Note: the PDK is modified. The flow below ran on ASAP7 with modified .lib files, in which the cells' delays, pin capacitances and power were randomly rescaled. The results are therefore not those of the original ASAP7. The other PDK files (.lef, .gds, wire RC) are unchanged.

<file path="config.mk">
export PLATFORM = asap7
export DESIGN_NAME = bist_march_datapath
export DESIGN_NICKNAME = d
export VERILOG_FILES = /design/src/rtl/bist_pkg.sv /design/src/rtl/bist_addr_cnt.sv /design/src/rtl/bist_march_datapath.sv
export SDC_FILE = /design/constraint.sdc
export NUM_CORES = 1
export LEC_CHECK = 0
export BC_NLDM_LIB_FILES = /design/modified/asap7sc7p5t_AO_RVT_FF_nldm_211120.lib /design/modified/asap7sc7p5t_INVBUF_RVT_FF_nldm_220122.lib /design/modified/asap7sc7p5t_OA_RVT_FF_nldm_211120.lib /design/modified/asap7sc7p5t_SIMPLE_RVT_FF_nldm_211120.lib /design/modified/asap7sc7p5t_SEQ_RVT_FF_nldm_220123.lib
export CORE_UTILIZATION = 55
export CORNER = BC
export CTS_CLUSTER_SIZE = 40
export DETAILED_ROUTE_END_ITERATION = 6
export DONT_BUFFER_PORTS = 1
export PLACE_DENSITY = 0.88
export SYNTH_ARGS = -nofsm -noshare
export SYNTH_HDL_FRONTEND = slang
export SYNTH_SLANG_ARGS = --single-unit
export TNS_END_PERCENT = 1
</file>
<file path="constraint.sdc">
# times in ps, capacitances in fF
create_clock -name clk -period 330 [get_ports clk]
set_clock_uncertainty 5 [all_clocks]
set_input_delay 99 -clock clk [delete_from_list [all_inputs] [get_ports clk]]
set_output_delay 99 -clock clk [all_outputs]
set_load 1 [all_outputs]
</file>
<file path="src/rtl/bist_pkg.sv">
// Shared definitions for the BIST march controller and its datapath.
// Holds default widths, the march state encodings and the background helper.
package bist_pkg;

  localparam int BIST_ADDR_W = 8;
  localparam int BIST_DATA_W = 8;

  // March element encodings; the controller branches on these and the
  // datapath only needs them for debug visibility.
  typedef enum logic [2:0] {
    STANDBY    = 3'b001,
    WRITE_UP   = 3'b010,
    READ_DOWN  = 3'b011,
    WRITE_DOWN = 3'b100,
    READ_UP    = 3'b101
  } march_state_e;

  // Replicates the background bit across a default-width memory word.
  function automatic logic [BIST_DATA_W-1:0] exp_word(input logic data_bit);
    return {BIST_DATA_W{data_bit}};
  endfunction

endpackage

</file>
<file path="src/rtl/bist_addr_cnt.sv">
// Address counter for the memory under test, with terminal count c_out.
// Counts over 0..DEPTH-1 and wraps in both directions.
module bist_addr_cnt
  import bist_pkg::*;
#(
  parameter int ADDR_W = BIST_ADDR_W,
  parameter int DEPTH  = 256
) (
  input  logic              clk,
  input  logic              rst_n,
  input  logic              enable,
  input  logic              up_down,
  input  logic              rst_adr,
  input  logic              pr_res_adr,
  output logic [ADDR_W-1:0] addr,
  output logic              c_out
);

  localparam logic [ADDR_W-1:0] LAST = ADDR_W'(DEPTH - 1);

  logic [ADDR_W-1:0] addr_q;
  logic [ADDR_W-1:0] addr_d;

  // Next address: rst_adr beats pr_res_adr beats counting; wrap is explicit
  // because DEPTH need not be a power of two.
  always_comb begin
    addr_d = addr_q;
    if (rst_adr) begin
      addr_d = '0;
    end else if (pr_res_adr) begin
      addr_d = LAST;
    end else if (enable) begin
      if (up_down) begin
        addr_d = (addr_q == LAST) ? '0 : addr_q + ADDR_W'(1);
      end else begin
        addr_d = (addr_q == '0) ? LAST : addr_q - ADDR_W'(1);
      end
    end
  end

  // Address register.
  always_ff @(posedge clk or negedge rst_n) begin
    if (!rst_n) begin
      addr_q <= '0;
    end else begin
      addr_q <= addr_d;
    end
  end

  assign addr  = addr_q;
  // Combinational so the controller can leave an element in the same cycle.
  assign c_out = enable & (up_down ? (addr_q == LAST) : (addr_q == '0));

endmodule

</file>
<file path="src/rtl/bist_march_datapath.sv">
// BIST march datapath: address counter, memory port, read-compare pipeline
// and optional fail log. Define BIST_FAIL_LOG_EN to add log_clr, fail_addr
// and fail_cnt.
module bist_march_datapath
  import bist_pkg::*;
#(
  parameter int ADDR_W = BIST_ADDR_W,
  parameter int DEPTH  = 256,
  parameter int DATA_W = BIST_DATA_W,
  parameter int RD_LAT = 1,
  parameter int CNT_W  = 8
) (
  input  logic              clk,
  input  logic              rst_n,
  input  logic              enable,
  input  logic              up_down,
  input  logic              rst_adr,
  input  logic              pr_res_adr,
  input  logic              wr_en,
  input  logic              read_en,
  input  logic              data_bit,
  output logic              c_out,
  output logic              error,
  output logic [ADDR_W-1:0] mem_addr,
  output logic              mem_we,
  output logic              mem_re,
  output logic [DATA_W-1:0] mem_wdata,
  input  logic [DATA_W-1:0] mem_rdata
`ifdef BIST_FAIL_LOG_EN
  ,
  input  logic              log_clr,
  output logic [ADDR_W-1:0] fail_addr,
  output logic [CNT_W-1:0]  fail_cnt
`endif
);

  logic [ADDR_W-1:0] addr;

  bist_addr_cnt #(
    .ADDR_W(ADDR_W),
    .DEPTH (DEPTH)
  ) u_addr_cnt (
    .clk       (clk),
    .rst_n     (rst_n),
    .enable    (enable),
    .up_down   (up_down),
    .rst_adr   (rst_adr),
    .pr_res_adr(pr_res_adr),
    .addr      (addr),
    .c_out     (c_out)
  );

  assign mem_addr  = addr;
  assign mem_we    = wr_en;
  assign mem_re    = read_en;
  assign mem_wdata = {DATA_W{data_bit}};

  logic [RD_LAT-1:0] pv_q;
  logic [RD_LAT-1:0] pv_d;
  logic [RD_LAT-1:0] pe_q;
  logic [RD_LAT-1:0] pe_d;
  logic              error_q;
  logic              error_d;
  logic              mis;

  // Shift the read request and its expected background along with the
  // memory latency so the compare lines up with the returned data.
  always_comb begin
    pv_d    = pv_q;
    pe_d    = pe_q;
    pv_d[0] = read_en;
    pe_d[0] = data_bit;
    for (int i = 1; i < RD_LAT; i++) begin
      pv_d[i] = pv_q[i-1];
      pe_d[i] = pe_q[i-1];
    end
  end

  // Compare at the last stage; the error pulse is registered for one cycle.
  always_comb begin
    mis     = pv_q[RD_LAT-1] & (mem_rdata != {DATA_W{pe_q[RD_LAT-1]}});
    error_d = mis;
  end

  // Compare pipeline and error registers; reset discards in-flight reads.
  always_ff @(posedge clk or negedge rst_n) begin
    if (!rst_n) begin
      pv_q    <= '0;
      pe_q    <= '0;
      error_q <= 1'b0;
    end else begin
      pv_q    <= pv_d;
      pe_q    <= pe_d;
      error_q <= error_d;
    end
  end

  assign error = error_q;

`ifdef BIST_FAIL_LOG_EN
  logic [RD_LAT-1:0][ADDR_W-1:0] pa_q;
  logic [RD_LAT-1:0][ADDR_W-1:0] pa_d;
  logic [ADDR_W-1:0]             fa_q;
  logic [ADDR_W-1:0]             fa_d;
  logic [CNT_W-1:0]              fc_q;
  logic [CNT_W-1:0]              fc_d;

  // Carry the read address down the pipeline so a failure can be located.
  always_comb begin
    pa_d    = pa_q;
    pa_d[0] = addr;
    for (int i = 1; i < RD_LAT; i++) begin
      pa_d[i] = pa_q[i-1];
    end
  end

  // Fail log: clear wins, first failing address sticks, count saturates.
  always_comb begin
    fa_d = fa_q;
    fc_d = fc_q;
    if (log_clr) begin
      fa_d = '0;
      fc_d = '0;
    end else if (mis) begin
      if (fc_q == '0) begin
        fa_d = pa_q[RD_LAT-1];
      end
      if (fc_q != '1) begin
        fc_d = fc_q + CNT_W'(1);
      end
    end
  end

  // Fail log and address pipeline registers.
  always_ff @(posedge clk or negedge rst_n) begin
    if (!rst_n) begin
      pa_q <= '0;
      fa_q <= '0;
      fc_q <= '0;
    end else begin
      pa_q <= pa_d;
      fa_q <= fa_d;
      fc_q <= fc_d;
    end
  end

  assign fail_addr = fa_q;
  assign fail_cnt  = fc_q;
`endif

endmodule
</file>
<file path="asap7_excerpts/config.mk">
# From asap7/config.mk (excerpt)
# A value set with ?= is a default, which the design's own settings replace.
export DONT_USE_CELLS          = *x1p*_ASAP7* *xp*_ASAP7*
export DONT_USE_CELLS          += SDF* ICG*
export MIN_ROUTING_LAYER       ?= M2
export MIN_CLK_ROUTING_LAYER   ?= M4
export MAX_ROUTING_LAYER       ?= M7
</file>
<file path="asap7_excerpts/tech.lef">
# From asap7/lef/asap7_tech_1x_201209.lef (excerpt)
LAYER M1
  TYPE ROUTING ;
  DIRECTION VERTICAL ;
  PITCH 0.036 ;
  WIDTH 0.018 ;
END M1
LAYER M2
  TYPE ROUTING ;
  DIRECTION HORIZONTAL ;
  WIDTH 0.018 ;
  PITCH 0.045 0.036 ;
END M2
LAYER M3
  TYPE ROUTING ;
  DIRECTION VERTICAL ;
  PITCH 0.036 ;
  WIDTH 0.018 ;
END M3
LAYER M4
  TYPE ROUTING ;
  DIRECTION HORIZONTAL ;
  PITCH 0.048 ;
  WIDTH 0.024 ;
END M4
LAYER M5
  TYPE ROUTING ;
  DIRECTION VERTICAL ;
  PITCH 0.048 ;
  WIDTH 0.024 ;
END M5
LAYER M6
  TYPE ROUTING ;
  DIRECTION HORIZONTAL ;
  PITCH 0.064 ;
  WIDTH 0.032 ;
END M6
LAYER M7
  TYPE ROUTING ;
  DIRECTION VERTICAL ;
  PITCH 0.064 ;
  WIDTH 0.032 ;
  TYPE ROUTING ;
  DIRECTION VERTICAL ;
END M7
# From asap7/lef/asap7sc7p5t_28_R_1x_220121a.lef (excerpt)
SITE asap7sc7p5t
  CLASS CORE ;
  SIZE 0.054 BY 0.270 ;
END asap7sc7p5t
</file>
<file path="asap7_excerpts/setRC.tcl">
# From asap7/setRC.tcl (excerpt)
# Resistance in kohm and capacitance in fF, per um of wire. Final timing uses extracted values instead.
set_layer_rc -layer M2 -resistance 4.62311E-02 -capacitance 1.84542E-01
set_layer_rc -layer M3 -resistance 3.63251E-02 -capacitance 1.53955E-01
set_layer_rc -layer M4 -resistance 2.03083E-02 -capacitance 1.89434E-01
set_layer_rc -layer M5 -resistance 1.93005E-02 -capacitance 1.71593E-01
set_layer_rc -layer M6 -resistance 1.18619E-02 -capacitance 1.76146E-01
set_layer_rc -layer M7 -resistance 1.25311E-02 -capacitance 1.47030E-01
set_wire_rc -signal -resistance 3.23151E-02 -capacitance 1.73323E-01
set_wire_rc -clock -resistance 5.13971E-02 -capacitance 1.44549E-01
</file>
<file path="asap7_excerpts/modified/cells.lib">
/* modified .lib: these are not the original PDK's values */
/* Excerpt of the modified library that the flow read. It holds, for a selection of cell families,
   the type with the most total area after synthesis of run 1. It also covers part of the worst
   setup path after layout of run 1. Some of that path's arcs have their delay table, with only the
   index points near the path's slews and loads. Further tables are examples, with their first few
   index points only. All files have the units and conditions of the first. Everything else is left
   out. */
/* /design/modified/asap7sc7p5t_AO_RVT_FF_nldm_211120.lib (modified) */
library (asap7sc7p5t_AO_RVT_FF_nldm_211120) {
  delay_model : table_lookup;
  capacitive_load_unit (1,ff);
  leakage_power_unit : "1pW";
  time_unit : "1ps";
  voltage_unit : "1V";
  input_threshold_pct_fall : 50;
  input_threshold_pct_rise : 50;
  nom_voltage : 0.77;
  output_threshold_pct_fall : 50;
  output_threshold_pct_rise : 50;
  slew_lower_threshold_pct_fall : 10;
  slew_lower_threshold_pct_rise : 10;
  slew_upper_threshold_pct_fall : 90;
  slew_upper_threshold_pct_rise : 90;
  lu_table_template (delay_template_7x7_x1) {
    variable_1 : input_net_transition;
    variable_2 : total_output_net_capacitance;
  }
  cell (AOI211x1_ASAP7_75t_R) {
    area : 0.17496;
    leakage_power () {
      value : 76.5815;
    }
    pin (Y) {
      direction : output;
      function : "(!A1 * !B * !C) + (!A2 * !B * !C)";
      max_capacitance : 46.08;
      timing () {
        related_pin : "A1";
        timing_sense : negative_unate;
        timing_type : combinational;
        cell_rise (delay_template_7x7_x1) {
          index_1 ("5, 10, 20");
          index_2 ("0.72, 1.44, 2.88");
          values ( \
            "10.2042, 13.125, 18.9096", \
            "11.318, 14.2522, 20.0461", \
            "12.9617, 16.1104, 21.995" \
          );
        }
      }
    }
    pin (A1) {
      direction : input;
      capacitance : 1.02566;
      rise_capacitance : 1.01595;
      fall_capacitance : 1.02566;
    }
    pin (A2) {
      direction : input;
      capacitance : 1.11664;
      rise_capacitance : 1.09893;
      fall_capacitance : 1.11664;
    }
    pin (B) {
      direction : input;
      capacitance : 1.09208;
      rise_capacitance : 1.07381;
      fall_capacitance : 1.09208;
    }
    pin (C) {
      direction : input;
      capacitance : 1.18684;
      rise_capacitance : 1.18684;
      fall_capacitance : 1.18499;
    }
  }
}
/* /design/modified/asap7sc7p5t_INVBUF_RVT_FF_nldm_220122.lib (modified) */
library (asap7sc7p5t_INVBUF_RVT_FF_nldm_211120) {
  lu_table_template (delay_template_7x7_x1) {
    variable_1 : input_net_transition;
    variable_2 : total_output_net_capacitance;
  }
  power_lut_template (power_template_7x7_x1) {
    variable_1 : input_transition_time;
    variable_2 : total_output_net_capacitance;
  }
  cell (BUFx2_ASAP7_75t_R) {
    area : 0.0729;
    leakage_power () {
      value : 98.2858;
    }
    pin (Y) {
      direction : output;
      function : "A";
      max_capacitance : 92.16;
      timing () {
        related_pin : "A";
        timing_sense : positive_unate;
        timing_type : combinational;
        cell_rise (delay_template_7x7_x1) {
          index_1 ("5, 10");
          index_2 ("1.44, 2.88");
          values ( \
            "18.3512, 21.6585", \
            "20.5562, 23.8551" \
          );
        }
      }
      internal_power () {
        related_pin : "A";
        rise_power (power_template_7x7_x1) {
          index_1 ("5, 10");
          index_2 ("1.44, 2.88");
          values ( \
            "0.137437, 0.143709", \
            "0.133323, 0.138785" \
          );
        }
      }
    }
    pin (A) {
      direction : input;
      capacitance : 0.779007;
      rise_capacitance : 0.779007;
      fall_capacitance : 0.778553;
    }
  }
  cell (INVx1_ASAP7_75t_R) {
    area : 0.04374;
    leakage_power () {
      value : 61.9708;
    }
    pin (Y) {
      direction : output;
      function : "!A";
      max_capacitance : 46.08;
      timing () {
        related_pin : "A";
        timing_sense : negative_unate;
        timing_type : combinational;
        cell_rise (delay_template_7x7_x1) {
          index_1 ("5, 10, 20");
          index_2 ("0.72, 1.44");
          values ( \
            "7.00136, 9.66353", \
            "8.99378, 11.9305", \
            "11.8134, 15.7143" \
          );
        }
      }
    }
    pin (A) {
      direction : input;
      capacitance : 0.786273;
      rise_capacitance : 0.78623;
      fall_capacitance : 0.786273;
    }
  }
}
/* /design/modified/asap7sc7p5t_OA_RVT_FF_nldm_211120.lib (modified) */
library (asap7sc7p5t_OA_RVT_FF_nldm_211120) {
  lu_table_template (delay_template_7x7_x1) {
    variable_1 : input_net_transition;
    variable_2 : total_output_net_capacitance;
  }
  power_lut_template (power_template_7x7_x1) {
    variable_1 : input_transition_time;
    variable_2 : total_output_net_capacitance;
  }
  cell (OA211x2_ASAP7_75t_R) {
    area : 0.11664;
    leakage_power () {
      value : 156.015;
    }
    pin (Y) {
      direction : output;
      function : "(A1 * B * C) + (A2 * B * C)";
      max_capacitance : 92.16;
      internal_power () {
        related_pin : "C";
        when : "(!A1 * A2 * B)";
        rise_power (power_template_7x7_x1) {
          index_1 ("5, 10, 20");
          index_2 ("1.44, 2.88, 5.76");
          values ( \
            "0.171728, 0.176218, 0.183127", \
            "0.170136, 0.174473, 0.181443", \
            "0.168159, 0.171824, 0.173961" \
          );
        }
      }
    }
    pin (A1) {
      direction : input;
      capacitance : 0.611518;
      rise_capacitance : 0.606402;
      fall_capacitance : 0.611518;
    }
    pin (A2) {
      direction : input;
      capacitance : 0.644573;
      rise_capacitance : 0.644176;
      fall_capacitance : 0.644573;
    }
    pin (B) {
      direction : input;
      capacitance : 0.493829;
      rise_capacitance : 0.493829;
      fall_capacitance : 0.486229;
    }
    pin (C) {
      direction : input;
      capacitance : 0.505405;
      rise_capacitance : 0.505405;
      fall_capacitance : 0.49623;
    }
  }
  cell (OA21x2_ASAP7_75t_R) {
    area : 0.10206;
    pin (Y) {
      direction : output;
      function : "(A1 * B) + (A2 * B)";
      max_capacitance : 92.16;
      timing () {
        related_pin : "A2";
        timing_sense : positive_unate;
        timing_type : combinational;
        cell_rise (delay_template_7x7_x1) {
          index_1 ("10, 20, 40, 80");
          index_2 ("1.44, 2.88, 5.76");
          values ( \
            "20.077, 23.1492, 28.4322", \
            "23.3757, 26.44, 31.7254", \
            "27.8888, 31.033, 36.4012", \
            "33.8666, 37.0628, 42.4468" \
          );
        }
      }
    }
    pin (A1) {
      direction : input;
      capacitance : 0.698743;
      rise_capacitance : 0.689436;
      fall_capacitance : 0.698743;
    }
    pin (A2) {
      direction : input;
      capacitance : 0.732794;
      rise_capacitance : 0.732794;
      fall_capacitance : 0.732716;
    }
    pin (B) {
      direction : input;
      capacitance : 0.719043;
      rise_capacitance : 0.719043;
      fall_capacitance : 0.711055;
    }
  }
}
/* /design/modified/asap7sc7p5t_SIMPLE_RVT_FF_nldm_211120.lib (modified) */
library (asap7sc7p5t_SIMPLE_RVT_FF_nldm_250407) {
  lu_table_template (delay_template_7x7) {
    variable_1 : input_net_transition;
    variable_2 : total_output_net_capacitance;
  }
  cell (AND2x2_ASAP7_75t_R) {
    area : 0.08748;
    cell_leakage_power : 105.098;
    leakage_power () {
      value : 105.098;
    }
    pin (Y) {
      direction : output;
      function : "(A * B)";
      max_capacitance : 92.16;
      timing () {
        related_pin : "A";
        timing_sense : positive_unate;
        timing_type : combinational;
        cell_rise (delay_template_7x7) {
          index_1 ("5, 10, 20");
          index_2 ("1.44, 2.88, 5.76");
          values ( \
            "23.3091, 27.3003, 34.1852", \
            "24.8649, 28.8523, 35.7281", \
            "27.6415, 31.6501, 38.5462" \
          );
        }
      }
    }
    pin (A) {
      direction : input;
      capacitance : 0.548561;
      rise_capacitance : 0.548561;
      fall_capacitance : 0.537609;
    }
    pin (B) {
      direction : input;
      capacitance : 0.559701;
      rise_capacitance : 0.558855;
      fall_capacitance : 0.559701;
    }
  }
  cell (NAND2x1_ASAP7_75t_R) {
    area : 0.08748;
    cell_leakage_power : 134.362;
    leakage_power () {
      value : 134.362;
    }
    pin (Y) {
      direction : output;
      function : "(!A) + (!B)";
      max_capacitance : 46.08;
      timing () {
        related_pin : "A";
        timing_sense : negative_unate;
        timing_type : combinational;
        cell_rise (delay_template_7x7) {
          index_1 ("5, 10");
          index_2 ("0.72, 1.44");
          values ( \
            "12.9507, 16.2945", \
            "15.6879, 19.0517" \
          );
        }
      }
    }
    pin (A) {
      direction : input;
      capacitance : 1.04661;
      rise_capacitance : 1.04661;
      fall_capacitance : 1.01395;
    }
    pin (B) {
      direction : input;
      capacitance : 1.04813;
      rise_capacitance : 1.04657;
      fall_capacitance : 1.04813;
    }
  }
  cell (NOR2x1_ASAP7_75t_R) {
    area : 0.08748;
    cell_leakage_power : 105.049;
    leakage_power () {
      value : 105.049;
    }
    pin (Y) {
      direction : output;
      function : "(!A * !B)";
      max_capacitance : 46.08;
      timing () {
        related_pin : "B";
        timing_sense : negative_unate;
        timing_type : combinational;
        cell_rise (delay_template_7x7) {
          index_1 ("20, 40");
          index_2 ("0.72, 1.44, 2.88");
          values ( \
            "12.7662, 16.6635, 22.9158", \
            "16.0824, 21.1481, 29.3119" \
          );
        }
      }
    }
    pin (A) {
      direction : input;
      capacitance : 1.23107;
      rise_capacitance : 1.18961;
      fall_capacitance : 1.23107;
    }
    pin (B) {
      direction : input;
      capacitance : 1.24773;
      rise_capacitance : 1.24773;
      fall_capacitance : 1.24552;
    }
  }
  cell (OR4x1_ASAP7_75t_R) {
    area : 0.10206;
    cell_leakage_power : 99.0206;
    leakage_power () {
      value : 99.0206;
    }
    pin (Y) {
      direction : output;
      function : "(A) + (B) + (C) + (D)";
      max_capacitance : 46.08;
      timing () {
        related_pin : "C";
        timing_sense : positive_unate;
        timing_type : combinational;
        cell_fall (delay_template_7x7) {
          index_1 ("40, 80");
          index_2 ("0.72, 1.44");
          values ( \
            "38.3083, 42.0255", \
            "44.115, 47.9289" \
          );
        }
      }
    }
    pin (A) {
      direction : input;
      capacitance : 0.735762;
      rise_capacitance : 0.735762;
      fall_capacitance : 0.734026;
    }
    pin (B) {
      direction : input;
      capacitance : 0.687282;
      rise_capacitance : 0.674401;
      fall_capacitance : 0.687282;
    }
    pin (C) {
      direction : input;
      capacitance : 0.685814;
      rise_capacitance : 0.671626;
      fall_capacitance : 0.685814;
    }
    pin (D) {
      direction : input;
      capacitance : 0.706096;
      rise_capacitance : 0.69067;
      fall_capacitance : 0.706096;
    }
  }
  cell (OR5x1_ASAP7_75t_R) {
    area : 0.11664;
    pin (Y) {
      direction : output;
      function : "(A) + (B) + (C) + (D) + (E)";
      max_capacitance : 46.08;
      timing () {
        related_pin : "A";
        timing_sense : positive_unate;
        timing_type : combinational;
        cell_fall (delay_template_7x7) {
          index_1 ("5, 10, 20");
          index_2 ("0.72, 1.44, 2.88");
          values ( \
            "31.0243, 34.9999, 41.446", \
            "32.2752, 36.2525, 42.6909", \
            "35.4124, 39.3888, 45.8134" \
          );
        }
      }
    }
    pin (A) {
      direction : input;
      capacitance : 0.635421;
      rise_capacitance : 0.635421;
      fall_capacitance : 0.633288;
    }
    pin (B) {
      direction : input;
      capacitance : 0.585175;
      rise_capacitance : 0.572414;
      fall_capacitance : 0.585175;
    }
    pin (C) {
      direction : input;
      capacitance : 0.582931;
      rise_capacitance : 0.56955;
      fall_capacitance : 0.582931;
    }
    pin (D) {
      direction : input;
      capacitance : 0.583386;
      rise_capacitance : 0.568966;
      fall_capacitance : 0.583386;
    }
    pin (E) {
      direction : input;
      capacitance : 0.629047;
      rise_capacitance : 0.613708;
      fall_capacitance : 0.629047;
    }
  }
  cell (TIEHIx1_ASAP7_75t_R) {
    area : 0.04374;
    cell_leakage_power : 1.25403;
    leakage_power () {
      value : 1.25403;
    }
    pin (H) {
      direction : output;
      function : "1";
    }
  }
  cell (XNOR2x2_ASAP7_75t_R) {
    area : 0.16038;
    cell_leakage_power : 274.77;
    leakage_power () {
      value : 274.77;
    }
    pin (Y) {
      direction : output;
      function : "(A * B) + (!A * !B)";
      max_capacitance : 92.16;
      timing () {
        related_pin : "A";
        timing_sense : non_unate;
        timing_type : combinational;
        cell_rise (delay_template_7x7) {
          index_1 ("5, 10, 20");
          index_2 ("1.44, 2.88");
          values ( \
            "25.9191, 28.7534", \
            "27.3634, 30.2044", \
            "29.8911, 32.7285" \
          );
        }
      }
    }
    pin (A) {
      direction : input;
      capacitance : 0.952371;
      rise_capacitance : 0.94673;
      fall_capacitance : 0.952371;
    }
    pin (B) {
      direction : input;
      capacitance : 0.892619;
      rise_capacitance : 0.892619;
      fall_capacitance : 0.808031;
    }
  }
}
/* /design/modified/asap7sc7p5t_SEQ_RVT_FF_nldm_220123.lib (modified) */
library (asap7sc7p5t_SEQ_RVT_FF_nldm_220123) {
  lu_table_template (delay_template_7x7) {
    variable_1 : input_net_transition;
    variable_2 : total_output_net_capacitance;
  }
  power_lut_template (passive_power_template_7x1) {
    variable_1 : input_transition_time;
  }
  cell (DFFASRHQNx1_ASAP7_75t_R) {
    area : 0.37908;
    leakage_power () {
      value : 249.779;
    }
    pin (QN) {
      direction : output;
      function : "IQN";
      max_capacitance : 46.08;
      timing () {
        related_pin : "CLK";
        timing_sense : non_unate;
        timing_type : rising_edge;
        cell_fall (delay_template_7x7) {
          index_1 ("20, 40");
          index_2 ("2.88, 5.76");
          values ( \
            "95.0443, 112.958", \
            "102.74, 120.668" \
          );
        }
      }
    }
    pin (CLK) {
      direction : input;
      capacitance : 0.49812;
      rise_capacitance : 0.49812;
      fall_capacitance : 0.497928;
      internal_power () {
        when : "(!D * !RESETN * !SETN * !QN)";
        rise_power (passive_power_template_7x1) {
          index_1 ("5, 10");
          values ( \
            "0.270945, 0.267025" \
          );
        }
      }
    }
    pin (D) {
      direction : input;
      capacitance : 0.617195;
      rise_capacitance : 0.617195;
      fall_capacitance : 0.614306;
    }
    pin (RESETN) {
      direction : input;
      capacitance : 0.79488;
      rise_capacitance : 0.79488;
      fall_capacitance : 0.7923;
    }
    pin (SETN) {
      direction : input;
      capacitance : 1.15282;
      rise_capacitance : 1.15049;
      fall_capacitance : 1.15282;
    }
    ff (IQN,IQNN) {
      clear : "!SETN";
      clocked_on : "CLK";
      next_state : "!D";
      preset : "!RESETN";
    }
  }
}
</file>
The following results are with the modified .lib, not the original.
* Use of the excerpt's cells after synthesis of run 1
** Instances and area
- DFFASRHQNx1 :: number 11, area of all instances 4.170 um2
- BUFx2 :: number 11, area of all instances 0.802 um2
- OA211x2 :: number 5, area of all instances 0.583 um2
- AND2x2 :: number 6, area of all instances 0.525 um2
- AOI211x1 :: number 3, area of all instances 0.525 um2
- INVx1 :: number 12, area of all instances 0.525 um2
- OA21x2 :: number 5, area of all instances 0.510 um2
- NOR2x1 :: number 5, area of all instances 0.437 um2
- OR4x1 :: number 4, area of all instances 0.408 um2
- NAND2x1 :: number 4, area of all instances 0.350 um2
- XNOR2x2 :: number 2, area of all instances 0.321 um2
- OR5x1 :: number 2, area of all instances 0.233 um2
- TIEHIx1 :: number 1, area of all instances 0.044 um2
- types not in the excerpt (18) :: number 33, area of all instances 3.805 um2
- all cells :: number 104, area of all instances 13.239 um2

* Worst setup path after layout of run 1, arc by arc
Loads are pin plus wire capacitance. Wire resistance can move a delay away from a plain table lookup.
** Launch
- Path kind :: register to output
- Launch clock arrival :: 44.2 ps
** Arc by arc
- DFFASRHQNx1 :: arc CLK->QN, edge in and out rise->fall, input wire delay 0.0 ps, slew at the input 22.2 ps, load capacitance 3.08 fF, cell delay 97.0 ps, output arrival 141.2 ps
- OR4x1 :: arc C->Y, edge in and out fall->fall, input wire delay 0.3 ps, slew at the input 52.5 ps, load capacitance 0.76 fF, cell delay 40.3 ps, output arrival 181.8 ps
- OR5x1 :: arc A->Y, edge in and out fall->fall, input wire delay 0.1 ps, slew at the input 13.4 ps, load capacitance 2.63 fF, cell delay 42.5 ps, output arrival 224.3 ps
- NOR2x1 :: arc B->Y, edge in and out fall->rise, input wire delay 0.2 ps, slew at the input 27.3 ps, load capacitance 0.88 fF, cell delay 14.9 ps, output arrival 239.5 ps
- OA21x2 :: arc A2->Y, edge in and out rise->rise, input wire delay 0.1 ps, slew at the input 23.2 ps, load capacitance 1.16 fF, cell delay 23.5 ps, output arrival 263.1 ps
** At the end point
- Arrival time :: 263.2 ps
- Required time :: 226.0 ps
- Setup slack :: -37.2 ps

The following results are with the modified .lib, not the original.
==> summary.md, run 1 <==
| Metric | Value |
|---|---|
| Layout cell share with drive strength beyond 1 | `39.2%` |
| Crit path kind | `flop to output port` |
| Status | `finished, violations left` |
| Normalized max-slew margin | `77.8%` |
| First-pass GRT wire length | `437 µm` |
| Post-route DRC | `0` |
| Avg WL per Cell | `1.75 µm` |
| CTS Sinks | `11` |
| Arrival time worst endpoint | `263 ps` |
| Post-Syn Area per Cell | `0.127 µm²` |
| Design area | `15.2 µm²` |
| VDD IR max | `2420 µV` |
| Die width | `6.91 µm` |
| Setup violations, final | `1` |
| Antenna diodes | `0` |
| CTS tree | `done` |
| Dpl cell area | `14.4 µm²` |
| Total GRT Usage | `7.01%` |
| DP Worst Slack | `11.8 ps` |
| Total CTS buffers | `3` |
| Worst setup margin | `-37.2 ps` |
| Synth Flop Type | `DFFASRHQNx1` |
| Max Fclk | `2720 MHz` |
| Clock power share | `29.5%` |
| Via count | `1,007` |
| Synth area leaders | `DFFASRHQNx1 31%, BUFx2 6.1%, OA211x2 4.4%, AND2x2 4.0%, AOI211x1 4.0%` |
| Flop-to-flop setup slack | `13 ps` |
| Number of H-tree levels | `1` |
| Starting Density | `59.3%` |
| Syn-to-layout area delta | `15.0%` |
| Power, Total | `0.000104 W` |
| Flop pwr share | `36.3%` |
| CP max FO | `3` |
| Final Wtd Congestion | `0.464` |
| Slew @ Worst Pin | `70.9 ps` |
| Vias in the first global route | `1,032` |
| Top-area cell type share of the netlist area | `31.5%` |
| Slew Limit Fails | `0` |
| Via/cell ratio | `6.54` |
| Fill cells | `112` |
| Worst setup SP type | `flop` |
| DR pass1 iterations | `2` |
| Hpwl dp | `222 µm` |
| DRT iter0 DRCs | `18` |
| Synth unique cells | `31` |
| Pwr Density | `6850 nW/µm²` |
| CP Data Required Time | `226 ps` |
| MaxCap Viol Count | `0` |
| Worst R2R Path Depth | `6` |
| Tcrit/Tclk final | `111%` |
| Mapped Area | `13.2 µm²` |
| ANT nets after route | `0` |
| RSZ-0062 raised after global routing | `yes` |
| # IOs | `37` |
| Fin nets | `138` |
| Cells after synthesis | `104` |
| Core Region | `22.3 µm²` |
| Setup tns final | `-37.2 ps` |
| Clk Latency, worst-skew pair | `46 ps` |
| Failing checks | `negative setup slack` |
| Yosys warnings | `1` |
| Clock transition at the registers of the reported paths | `26 ps` |
| Final min period | `367 ps` |
| Hold crit path type | `input port to async pin` |
| Comb power frac | `34.3%` |
| Total Wirelength | `270 µm` |
| Sw frac | `41.2%` |
| Clock Path Buffers | `2` |
| Psw | `0.0000430 W` |
| Synth area leader | `DFFASRHQNx1` |
| Cell-internal power | `0.0000613 W` |
| DIE AREA | `47.7 µm²` |
| Worst setup EP type | `output port` |
| Register area share after synthesis | `31.5%` |
| Largest net degree at the start of global routing | `15` |
| Reg-to-Reg Start | `u_addr_cnt.addr[0]$_DFFE_PN0P_` |
| Port Buffer Count | `0` |
| R2r endpoint | `u_addr_cnt.addr[5]$_DFFE_PN0P_` |
| Gr ovfl total | `0` |
| Post-CTS Resized | `0` |
| Clock root cell | `BUFx2` |
| Asr flop ratio synth | `100%` |
| Die Height | `6.91 µm` |
| Yosys reg bits | `11` |
| Total leakage power | `11.0 nW` |
| Final Hold Violating Endpoints | `0` |
| Site Rows | `17` |
routing by layer:
layer | track usage (%) | vias to the layer above | wire length (µm)
M1 | - | 375 | -
M2 | 11.8 | 524 | 71
M3 | 16.3 | 73 | 147
M4 | 3.43 | 35 | 31
M5 | 2.36 | 0 | 20
M6 | 0 | 0 | 0
M7 | 0 | - | 0
stage by stage:
step | hold slack [ps] | instances | util (%)
after floorplan | 62.6 | 114 | -
after global placement | 62.6 | 144 | 64.4
after detailed placement | 62.6 | 144 | 64.4
after CTS | 8.28 | 152 | 67.5
after global routing | 5.31 | 154 | 68.2
final | 7.45 | 154 | 68.2
cells in the mapped netlist, types with 2 or more instances:
cell	n
INVx2	3
NAND2x1	4
OA21x2	5
OA211x2	5
BUFx2	11
BUFx6f	2
NOR2x1	5
INVx1	12
OAI21x1	4
AND2x2	6
DFFASRHQNx1	11
OR5x1	2
OR3x1	4
AND3x1	5
AND4x2	3
OR4x1	4
XNOR2x2	2
AOI211x1	3
layout by cell type (no fill, tap or decap), drive strengths merged:
| master | Yosys | routed |
|---|---|---|
| AND2 | 6 | 6 |
| AND3 | 5 | 5 |
| AND4 | 4 | 4 |
| AND5 | 2 | 2 |
| AO21 | 1 | 1 |
| AO221 | 1 | 1 |
| AOI21 | 1 | 1 |
| AOI211 | 3 | 3 |
| AOI22 | 1 | 1 |
| BUF | 13 | 19 |
| DFFASRHQN | 11 | 11 |
| INV | 15 | 15 |
| NAND2 | 4 | 4 |
| NAND3 | 1 | 1 |
| NOR2 | 6 | 6 |
| NOR3 | 1 | 1 |
| OA21 | 5 | 5 |
| OA211 | 5 | 5 |
| OAI21 | 4 | 4 |
| OR3 | 5 | 5 |
| OR4 | 4 | 4 |
| OR5 | 2 | 2 |
| TIEHI | 1 | 11 |
| XNOR2 | 2 | 2 |
| XOR2 | 1 | 1 |
critical path, stage by stage, from the launching register on:
cell and delay [ps]:
DFFASRHQNx1 97, OR4x1 40, OR5x1 43, NOR2x1 15
OA21x2 23
worst max-delay path by stage:
stage	start	to	slack, ps	depth (start not counted)
after floorplan	u_addr_cnt.addr[2]$_DFFE_PN0P_	c_out	-14	4
after global placement	u_addr_cnt.addr[3]$_DFFE_PN0P_	c_out	17	4
after detailed placement	u_addr_cnt.addr[3]$_DFFE_PN0P_	c_out	12	4
after CTS	u_addr_cnt.addr[3]$_DFFE_PN0P_	c_out	-37	4
after global routing	u_addr_cnt.addr[3]$_DFFE_PN0P_	c_out	-43	4
final	u_addr_cnt.addr[3]$_DFFE_PN0P_	c_out	-37	4
state kept, by name (all words and copies together) (netlist names):
register and count:
u_addr_cnt.addr 8, error 1, pe_q 1, pv_q 1
cell families after synthesis:
logic type / count (synthesis) / share of synthesized area (%)
buffers and inverters: 28 / 13.5
xor gates and xnor gates: 3 / 3.63
and+or+nand+nor: 40 / 31.5
AOI/OAI and AO/OA: 21 / 19.5
DFF: 11 / 31.5
other: 1 / 0.330
power by group through the flow:
| stage | Sequential (W) | Clock [W] | Combinational, W |
|---|---|---|---|
| 4_1_cts | 0.0000378 | 0.0000303 | 0.0000347 |
| 2_1_floorplan | 0.0000412 | 0 | 0.0000289 |
| 3_3_place_gp | 0.0000387 | 0 | 0.0000319 |
| 6_report | 0.0000378 | 0.0000307 | 0.0000357 |
| 5_1_grt | 0.0000380 | 0.0000324 | 0.0000373 |
| 3_5_place_dp | 0.0000389 | 0 | 0.0000325 |
layout make-up:
type	count	area [µm²]	share of cell area [%]
tie	11	0.481	3.16
sequential	11	4.17	27.4
clock buffer	4	0.335	2.20
inverter	15	0.700	4.60
multi-input combinational	64	7.23	47.5
tap	34	0.991	6.51
timing repair buffer	15	1.31	8.62
repair_timing:
action | in CTS | in global routing
pin swaps | 3 | 2
hold buffers | 0 | 0
setup endpoints to repair | 1 | 1
endpoints found under the hold margin | 0 | 0
setup buffers | 4 | 2
No activity file was read; power rests on OpenSTA's default activity.
==> run 2: changes to the inputs <==
Settings changed: CORE_MARGIN set to 2, CTS_CLUSTER_SIZE 40 to 10, SYNTH_HIERARCHICAL set to 1, SYNTH_MINIMUM_KEEP_SIZE set to 0.
The following results are with the modified .lib, not the original.
==> run 2 against run 1 <==
Net effect:
- the flow still finishes with violations (negative setup slack)
- register-to-register slack gained 15 ps
- first-iteration DRC count increased by 5.6%
- sequential share of layout area is essentially flat
- worst hold slack hardly changed
- global-route usage fell by 2.2 points
- clock power decreased by 8.8%
- sequential power increased by 2%
- die area up 65%
- total power decreased by 1.4%
- non-clock buffer count unchanged
- critical path type unchanged
- largest cell class unchanged
- largest power group unchanged
==> summary.md, run 2 <==
| Metric | Value |
|---|---|
| Final core occ | `69.1%` |
| Site Rows | `17` |
| Clock transition at the registers of the reported paths | `23 ps` |
| Post-route DRC | `0` |
| Synth unique cells | `30` |
| # IOs | `37` |
| Hpwl dp | `253 µm` |
| Normalized max-slew margin | `75.8%` |
| Total leakage power | `11.2 nW` |
| Total Wirelength | `309 µm` |
| Starting Density | `59.4%` |
| Worst setup margin | `-54.6 ps` |
| Die Height | `8.88 µm` |
| Avg WL per Cell | `2.02 µm` |
| Clk Latency, worst-skew pair | `45 ps` |
| Top-area cell type share of the netlist area | `31.8%` |
| First-pass GRT wire length | `481 µm` |
| Gr ovfl total | `0` |
| Buf+Inv Stages, Crit Path | `1` |
| DIE AREA | `78.8 µm²` |
| Slew @ Worst Pin | `77.5 ps` |
| CTS Sinks | `11` |
| Port Buffer Count | `0` |
| # hold bufs at CTS | `0` |
| Yosys reg bits | `11` |
| Tcrit/Tclk final | `117%` |
| Final Hold Violating Endpoints | `0` |
| CTS tree | `done` |
| Fin nets | `137` |
| Failing checks | `negative setup slack` |
| Pwr Density | `6740 nW/µm²` |
| ANT nets after route | `0` |
| Asr flop ratio synth | `100%` |
| Worst hold slack | `7.49 ps` |
| Yosys warnings | `33` |
| Total CTS buffers | `3` |
| Largest stage delay, worst path | `110 ps` |
| Arrival time worst endpoint | `281 ps` |
| Vias in the first global route | `988` |
| Worst setup EP type | `output port` |
| Final min period | `385 ps` |
| Total GRT Usage | `4.79%` |
| Worst setup SP type | `flop` |
| Antenna diodes | `0` |
| Slew Limit Fails | `0` |
| Post-Syn Area per Cell | `0.125 µm²` |
| Crit-path cells | `INVx3, AND5x2, AND3x1, OA21x2` |
| Crit-path leading delay family | `flip-flops` |
| DRT iter0 DRCs | `19` |
| Max Fclk | `2600 MHz` |
| Clock root cell | `BUFx2` |
| MaxCap Viol Count | `0` |
| Max FFs per register | `8` |
| Commonest non-fill, non-tap cells in the layout | `14 x BUFx3, 11 x DFFASRHQNx1, 11 x TIEHIx1, 10 x INVx1, 7 x OA211x2` |
| Via count | `1,020` |
| CP max FO | `4` |
| Setup violations, final | `1` |
| Die width | `8.88 µm` |
| DR pass1 iterations | `3` |
| Commonest cells post-synth | `12 x BUFx2, 11 x DFFASRHQNx1, 10 x INVx1` |
| Clock Path Buffers | `2` |
| Layout cell share with drive strength beyond 1 | `42.0%` |
| Power, Total | `0.000103 W` |
| Slowest-stage cell, CP | `DFFASRHQNx1` |
| Cells after synthesis | `105` |
| Hold crit path type | `input port to async pin` |
| Setup tns final | `-54.6 ps` |
| RSZ-0062 raised after global routing | `yes` |
| Commonest non-fill, non-tap cell in the layout | `BUFx3` |
| Number of H-tree levels | `1` |
| Count leader, synth | `BUFx2` |
| Final Wtd Congestion | `0.490` |
| Syn-to-layout area delta | `16.4%` |
| Largest net degree at the start of global routing | `15` |
| Mapped Area | `13.1 µm²` |
| Register area share after synthesis | `31.8%` |
| VDD IR max | `3130 µV` |
| Synth area leaders | `DFFASRHQNx1 32%, BUFx2 6.7%, OA211x2 6.2%, NAND2x1 4.0%, OA21x2 3.9%` |
| Via/cell ratio | `6.67` |
| Core Region | `22.1 µm²` |
| Crit path kind | `flop to output port` |
| Status | `finished, violations left` |
| CP Data Required Time | `226 ps` |
| Synth area leader | `DFFASRHQNx1` |
| Synth Flop Type | `DFFASRHQNx1` |
[run 2: changes by cell type in the layout (fill, tap and decap cells not counted), sizes merged, moves of 2 or more]
cell	change
AO221	+2
AOI22	+2
NAND2	+2
OA211	+2
OAI21	-2
OR2	+3
OR3	-3
OR4	-2
[run 2: worst register-to-register path, stage delays in order (launching register included)]
cell,delay [ps]
DFFASRHQNx1,110
INVx3,22
BUFx3,27
AND3x1,56
AO221x1,36
OA211x2,25
[run 2: final timing paths]
kind                                                   to  slack, ps                      startpoint  cells after the start
max                                                 c_out        -55  u_addr_cnt/addr[2]$_DFFE_PN0P_                      4
min                        u_addr_cnt/addr[2]$_DFFE_PN0P_          7                           rst_n                      0
max reg2reg                u_addr_cnt/addr[5]$_DFFE_PN0P_         28  u_addr_cnt/addr[2]$_DFFE_PN0P_                      5
min reg2reg                               error$_DFF_PN0_         83                  pv_q$_DFF_PN0_                      2
max in group asynchronous                 error$_DFF_PN0_        293                           rst_n                      0
min in group clk                           pv_q$_DFF_PN0_         21                         read_en                      0
[run 2: area by class of cell]
cell class	instances	area, µm²
well taps	34	0.991
clock buffers	4	0.292
flip-flops and latches	11	4.17
tie cells	11	0.481
inverters	15	0.773
fillers	117	6.82
repair buffers	15	1.37
multi-input cells	63	7.16
[run 2: metrics by stage]
stage               area, µm²  cells  setup slack [ps]
floorplan                13.7    114             -20.5
global placement         14.7    147             -3.00
detailed placement       14.7    147             -7.80
CTS                      15.1    153             -54.0
global route             15.2    153             -61.9
finish                   15.2    153             -54.6
[run 2: logic make-up (layout without fill, tap and decap cells)]
logic type | Yosys count | after routing | share of synthesized area (%)
other cells | 2 | 11 | 0.668
flops | 11 | 11 | 31.8
compound gates | 23 | 23 | 21.9
buf+inv | 29 | 34 | 14.1
simple gates | 37 | 37 | 27.7
xor+xnor | 3 | 3 | 3.67
[run 2: layer usage]
layer / track usage, % / vias to the layer above / wire [µm]
M1: - / 371 / -
M2: 8.04 / 524 / 86
M3: 10.2 / 90 / 153
M4: 2.45 / 35 / 39
M5: 2.64 / 0 / 30
M6: 0 / 0 / 0
M7: 0 / - / 0
[run 2: what timing repair did]
item	in CTS	in global routing
pin swaps	1	1
resized for setup	0	4
setup buffers	2	0
endpoints found under the hold margin	0	0
endpoints found under the setup margin	1	2
[run 2: where the power goes]
part	internal, W	leakage (nW)	switching, W	total [W]
clock network	0.00000973	0.197	0.0000183	0.0000280
logic	0.0000161	9.34	0.0000200	0.0000360
registers	0.0000342	1.66	0.00000454	0.0000387
==> run 3: changes to the inputs <==
Settings changed: CORE_UTILIZATION 55 to 40, PLACE_DENSITY 0.88 to 0.71.
The following results are with the modified .lib, not the original.
==> run 3 against run 2 <==
Net effect:
- the flow still finishes with violations (negative setup slack)
- flip-flop and latch count did not move
- wire length fell by 1.9%
- non-clock buffer count fell by 1
- first-iteration DRC count rose by 26%
- critical path type unchanged
- critical endpoint unchanged
- largest cell class unchanged
- highest routed layer unchanged
==> summary.md, run 3 (synthesized netlist as in run 2, its figures left out) <==
| Metric | Value |
|---|---|
| Vias in the first global route | `932` |
| Core Region | `30.3 µm²` |
| Die Height | `9.72 µm` |
| ANT nets after route | `0` |
| Antenna diodes | `0` |
| Hpwl dp | `251 µm` |
| DIE AREA | `94.5 µm²` |
| CTS Sinks | `11` |
| Status | `finished, violations left` |
| Worst setup margin | `-53.6 ps` |
| First-pass GRT wire length | `469 µm` |
| Sw frac | `41.2%` |
| Starting Density | `43.2%` |
| Failing checks | `negative setup slack` |
| Final Hold Violating Endpoints | `0` |
| Largest net degree at the start of global routing | `15` |
| Layout cell share with drive strength beyond 1 | `41.5%` |
| Commonest non-fill, non-tap cells in the layout | `14 x BUFx3, 11 x DFFASRHQNx1, 11 x TIEHIx1, 10 x INVx1, 7 x OA211x2` |
| Max FFs per register | `8` |
| Flop pwr share | `36.8%` |
| Pwr Density | `6850 nW/µm²` |
| Number of H-tree levels | `1` |
| Normalized max-slew margin | `75.8%` |
| Clock power share | `29.5%` |
| VDD IR max | `2400 µV` |
| Clock root cell | `BUFx2` |
| Final min period | `384 ps` |
| Worst setup EP type | `output port` |
| CTS tree | `done` |
| Port Buffer Count | `0` |
| Cell-internal power | `0.0000615 W` |
| Commonest non-fill, non-tap cell in the layout | `BUFx3` |
| Reg-to-Reg Start | `u_addr_cnt/addr[2]$_DFFE_PN0P_` |
| Final Wtd Congestion | `0.496` |
| Setup violations, final | `1` |
| R2r endpoint | `u_addr_cnt/addr[5]$_DFFE_PN0P_` |
| CP Data Required Time | `226 ps` |
| Total CTS buffers | `3` |
| Flop-to-flop setup slack | `25 ps` |
| Clock transition at the registers of the reported paths | `24 ps` |
| # IOs | `37` |
| Slew @ Worst Pin | `77.4 ps` |
| Clock Path Buffers | `2` |
| Max Fclk | `2610 MHz` |
| RSZ-0062 raised after global routing | `yes` |
| Worst setup path end | `c_out` |
| DRT iter0 DRCs | `24` |
| Total leakage power | `11.0 nW` |
| Avg WL per Cell | `1.92 µm` |
| Comb power frac | `33.7%` |
| Worst R2R Path Depth | `5` |
| Site Rows | `20` |
| Slew Limit Fails | `0` |
| DR pass1 iterations | `3` |
| Psw | `0.0000431 W` |
| Via/cell ratio | `6.37` |
| Gr ovfl total | `0` |
| Hold crit path type | `input port to async pin` |
| Total Wirelength | `303 µm` |
| Total GRT Usage | `3.82%` |
| CP max FO | `3` |
| Die width | `9.72 µm` |
| Tcrit/Tclk final | `116%` |
| Syn-to-layout area delta | `16.7%` |
| Post-route DRC | `0` |
| Setup tns final | `-53.6 ps` |
| Power, Total | `0.000105 W` |
| Via count | `1,007` |
| Final core occ | `50.4%` |
| Clk Latency, worst-skew pair | `46 ps` |
| Crit path launch | `u_addr_cnt/addr[3]$_DFFE_PN0P_` |
| Arrival time worst endpoint | `280 ps` |
| Worst hold slack | `7.09 ps` |
| Fin nets | `136` |
| Crit path kind | `flop to output port` |
| MaxCap Viol Count | `0` |
| Worst setup SP type | `flop` |
-- run 3: changes by cell type in the layout (fill, tap and decap cells not counted) --
cell,change
INVx2,+1
BUFx4f,+1
BUFx2,-1
INVx4,-1
BUFx6f,-1
-- run 3: power by group through the flow --
| stage | Clock [W] | Combinational (W) | Sequential, W |
|---|---|---|---|
| floorplan | 0 | 0.0000289 | 0.0000416 |
| global placement | 0 | 0.0000342 | 0.0000393 |
| detailed placement | 0 | 0.0000348 | 0.0000395 |
| CTS | 0.0000313 | 0.0000355 | 0.0000384 |
| global route | 0.0000324 | 0.0000372 | 0.0000387 |
| finish | 0.0000309 | 0.0000353 | 0.0000385 |
-- run 3: worst min-delay path by stage --
stage	end	slack, ps	depth (start not counted)
after CTS	u_addr_cnt/addr[2]$_DFFE_PN0P_	7	0
after detailed placement	pe_q$_DFF_PN0_	63	0
after global routing	u_addr_cnt/addr[6]$_DFFE_PN0P_	5	0
after global placement	pe_q$_DFF_PN0_	63	0
final	error$_DFF_PN0_	7	0
after floorplan	error$_DFF_PN0_	63	0
-- run 3: area by class of cell --
| class | instances | area (µm²) |
|---|---|---|
| Fill cell | 158 | 15.0 |
| Multi-Input combinational cell | 63 | 7.16 |
| Sequential cell | 11 | 4.17 |
| Timing Repair Buffer | 14 | 1.22 |
| Tap cell | 40 | 1.17 |
| Inverter | 15 | 0.744 |
| Tie cell | 11 | 0.481 |
| Clock buffer | 4 | 0.335 |
-- run 3: layer usage --
metal	track usage [%]	routed length, µm	up-vias
M5	2.36	24	0
M2	7.00	92	531
M6	0	0	0
M4	1.08	29	31
M1	-	-	369
M3	8.08	157	76
M7	0	0	-
-- run 3: what timing repair did --
action | in CTS | in global routing
pin swaps | 0 | 1
endpoints found under the setup margin | 1 | 1
setup buffers | 1 | 0
hold buffers | 0 | 0
resized for setup | 0 | 0
-- run 3: worst max-delay path: stages (launching register included) --
cell         delay, ps
DFFASRHQNx1        105
NOR2x2              24
AND5x2              52
AND3x1              31
OA21x2              21
-- run 3: metrics by stage --
step,worst slack (ps),cells,cell area (µm²)
6_report,-53.6,158,15.3
5_1_grt,-60.5,158,15.3
4_1_cts,-55.2,158,15.3
3_5_place_dp,-0.753,153,14.9
3_3_place_gp,4.38,153,14.9
2_1_floorplan,-20.5,114,13.7
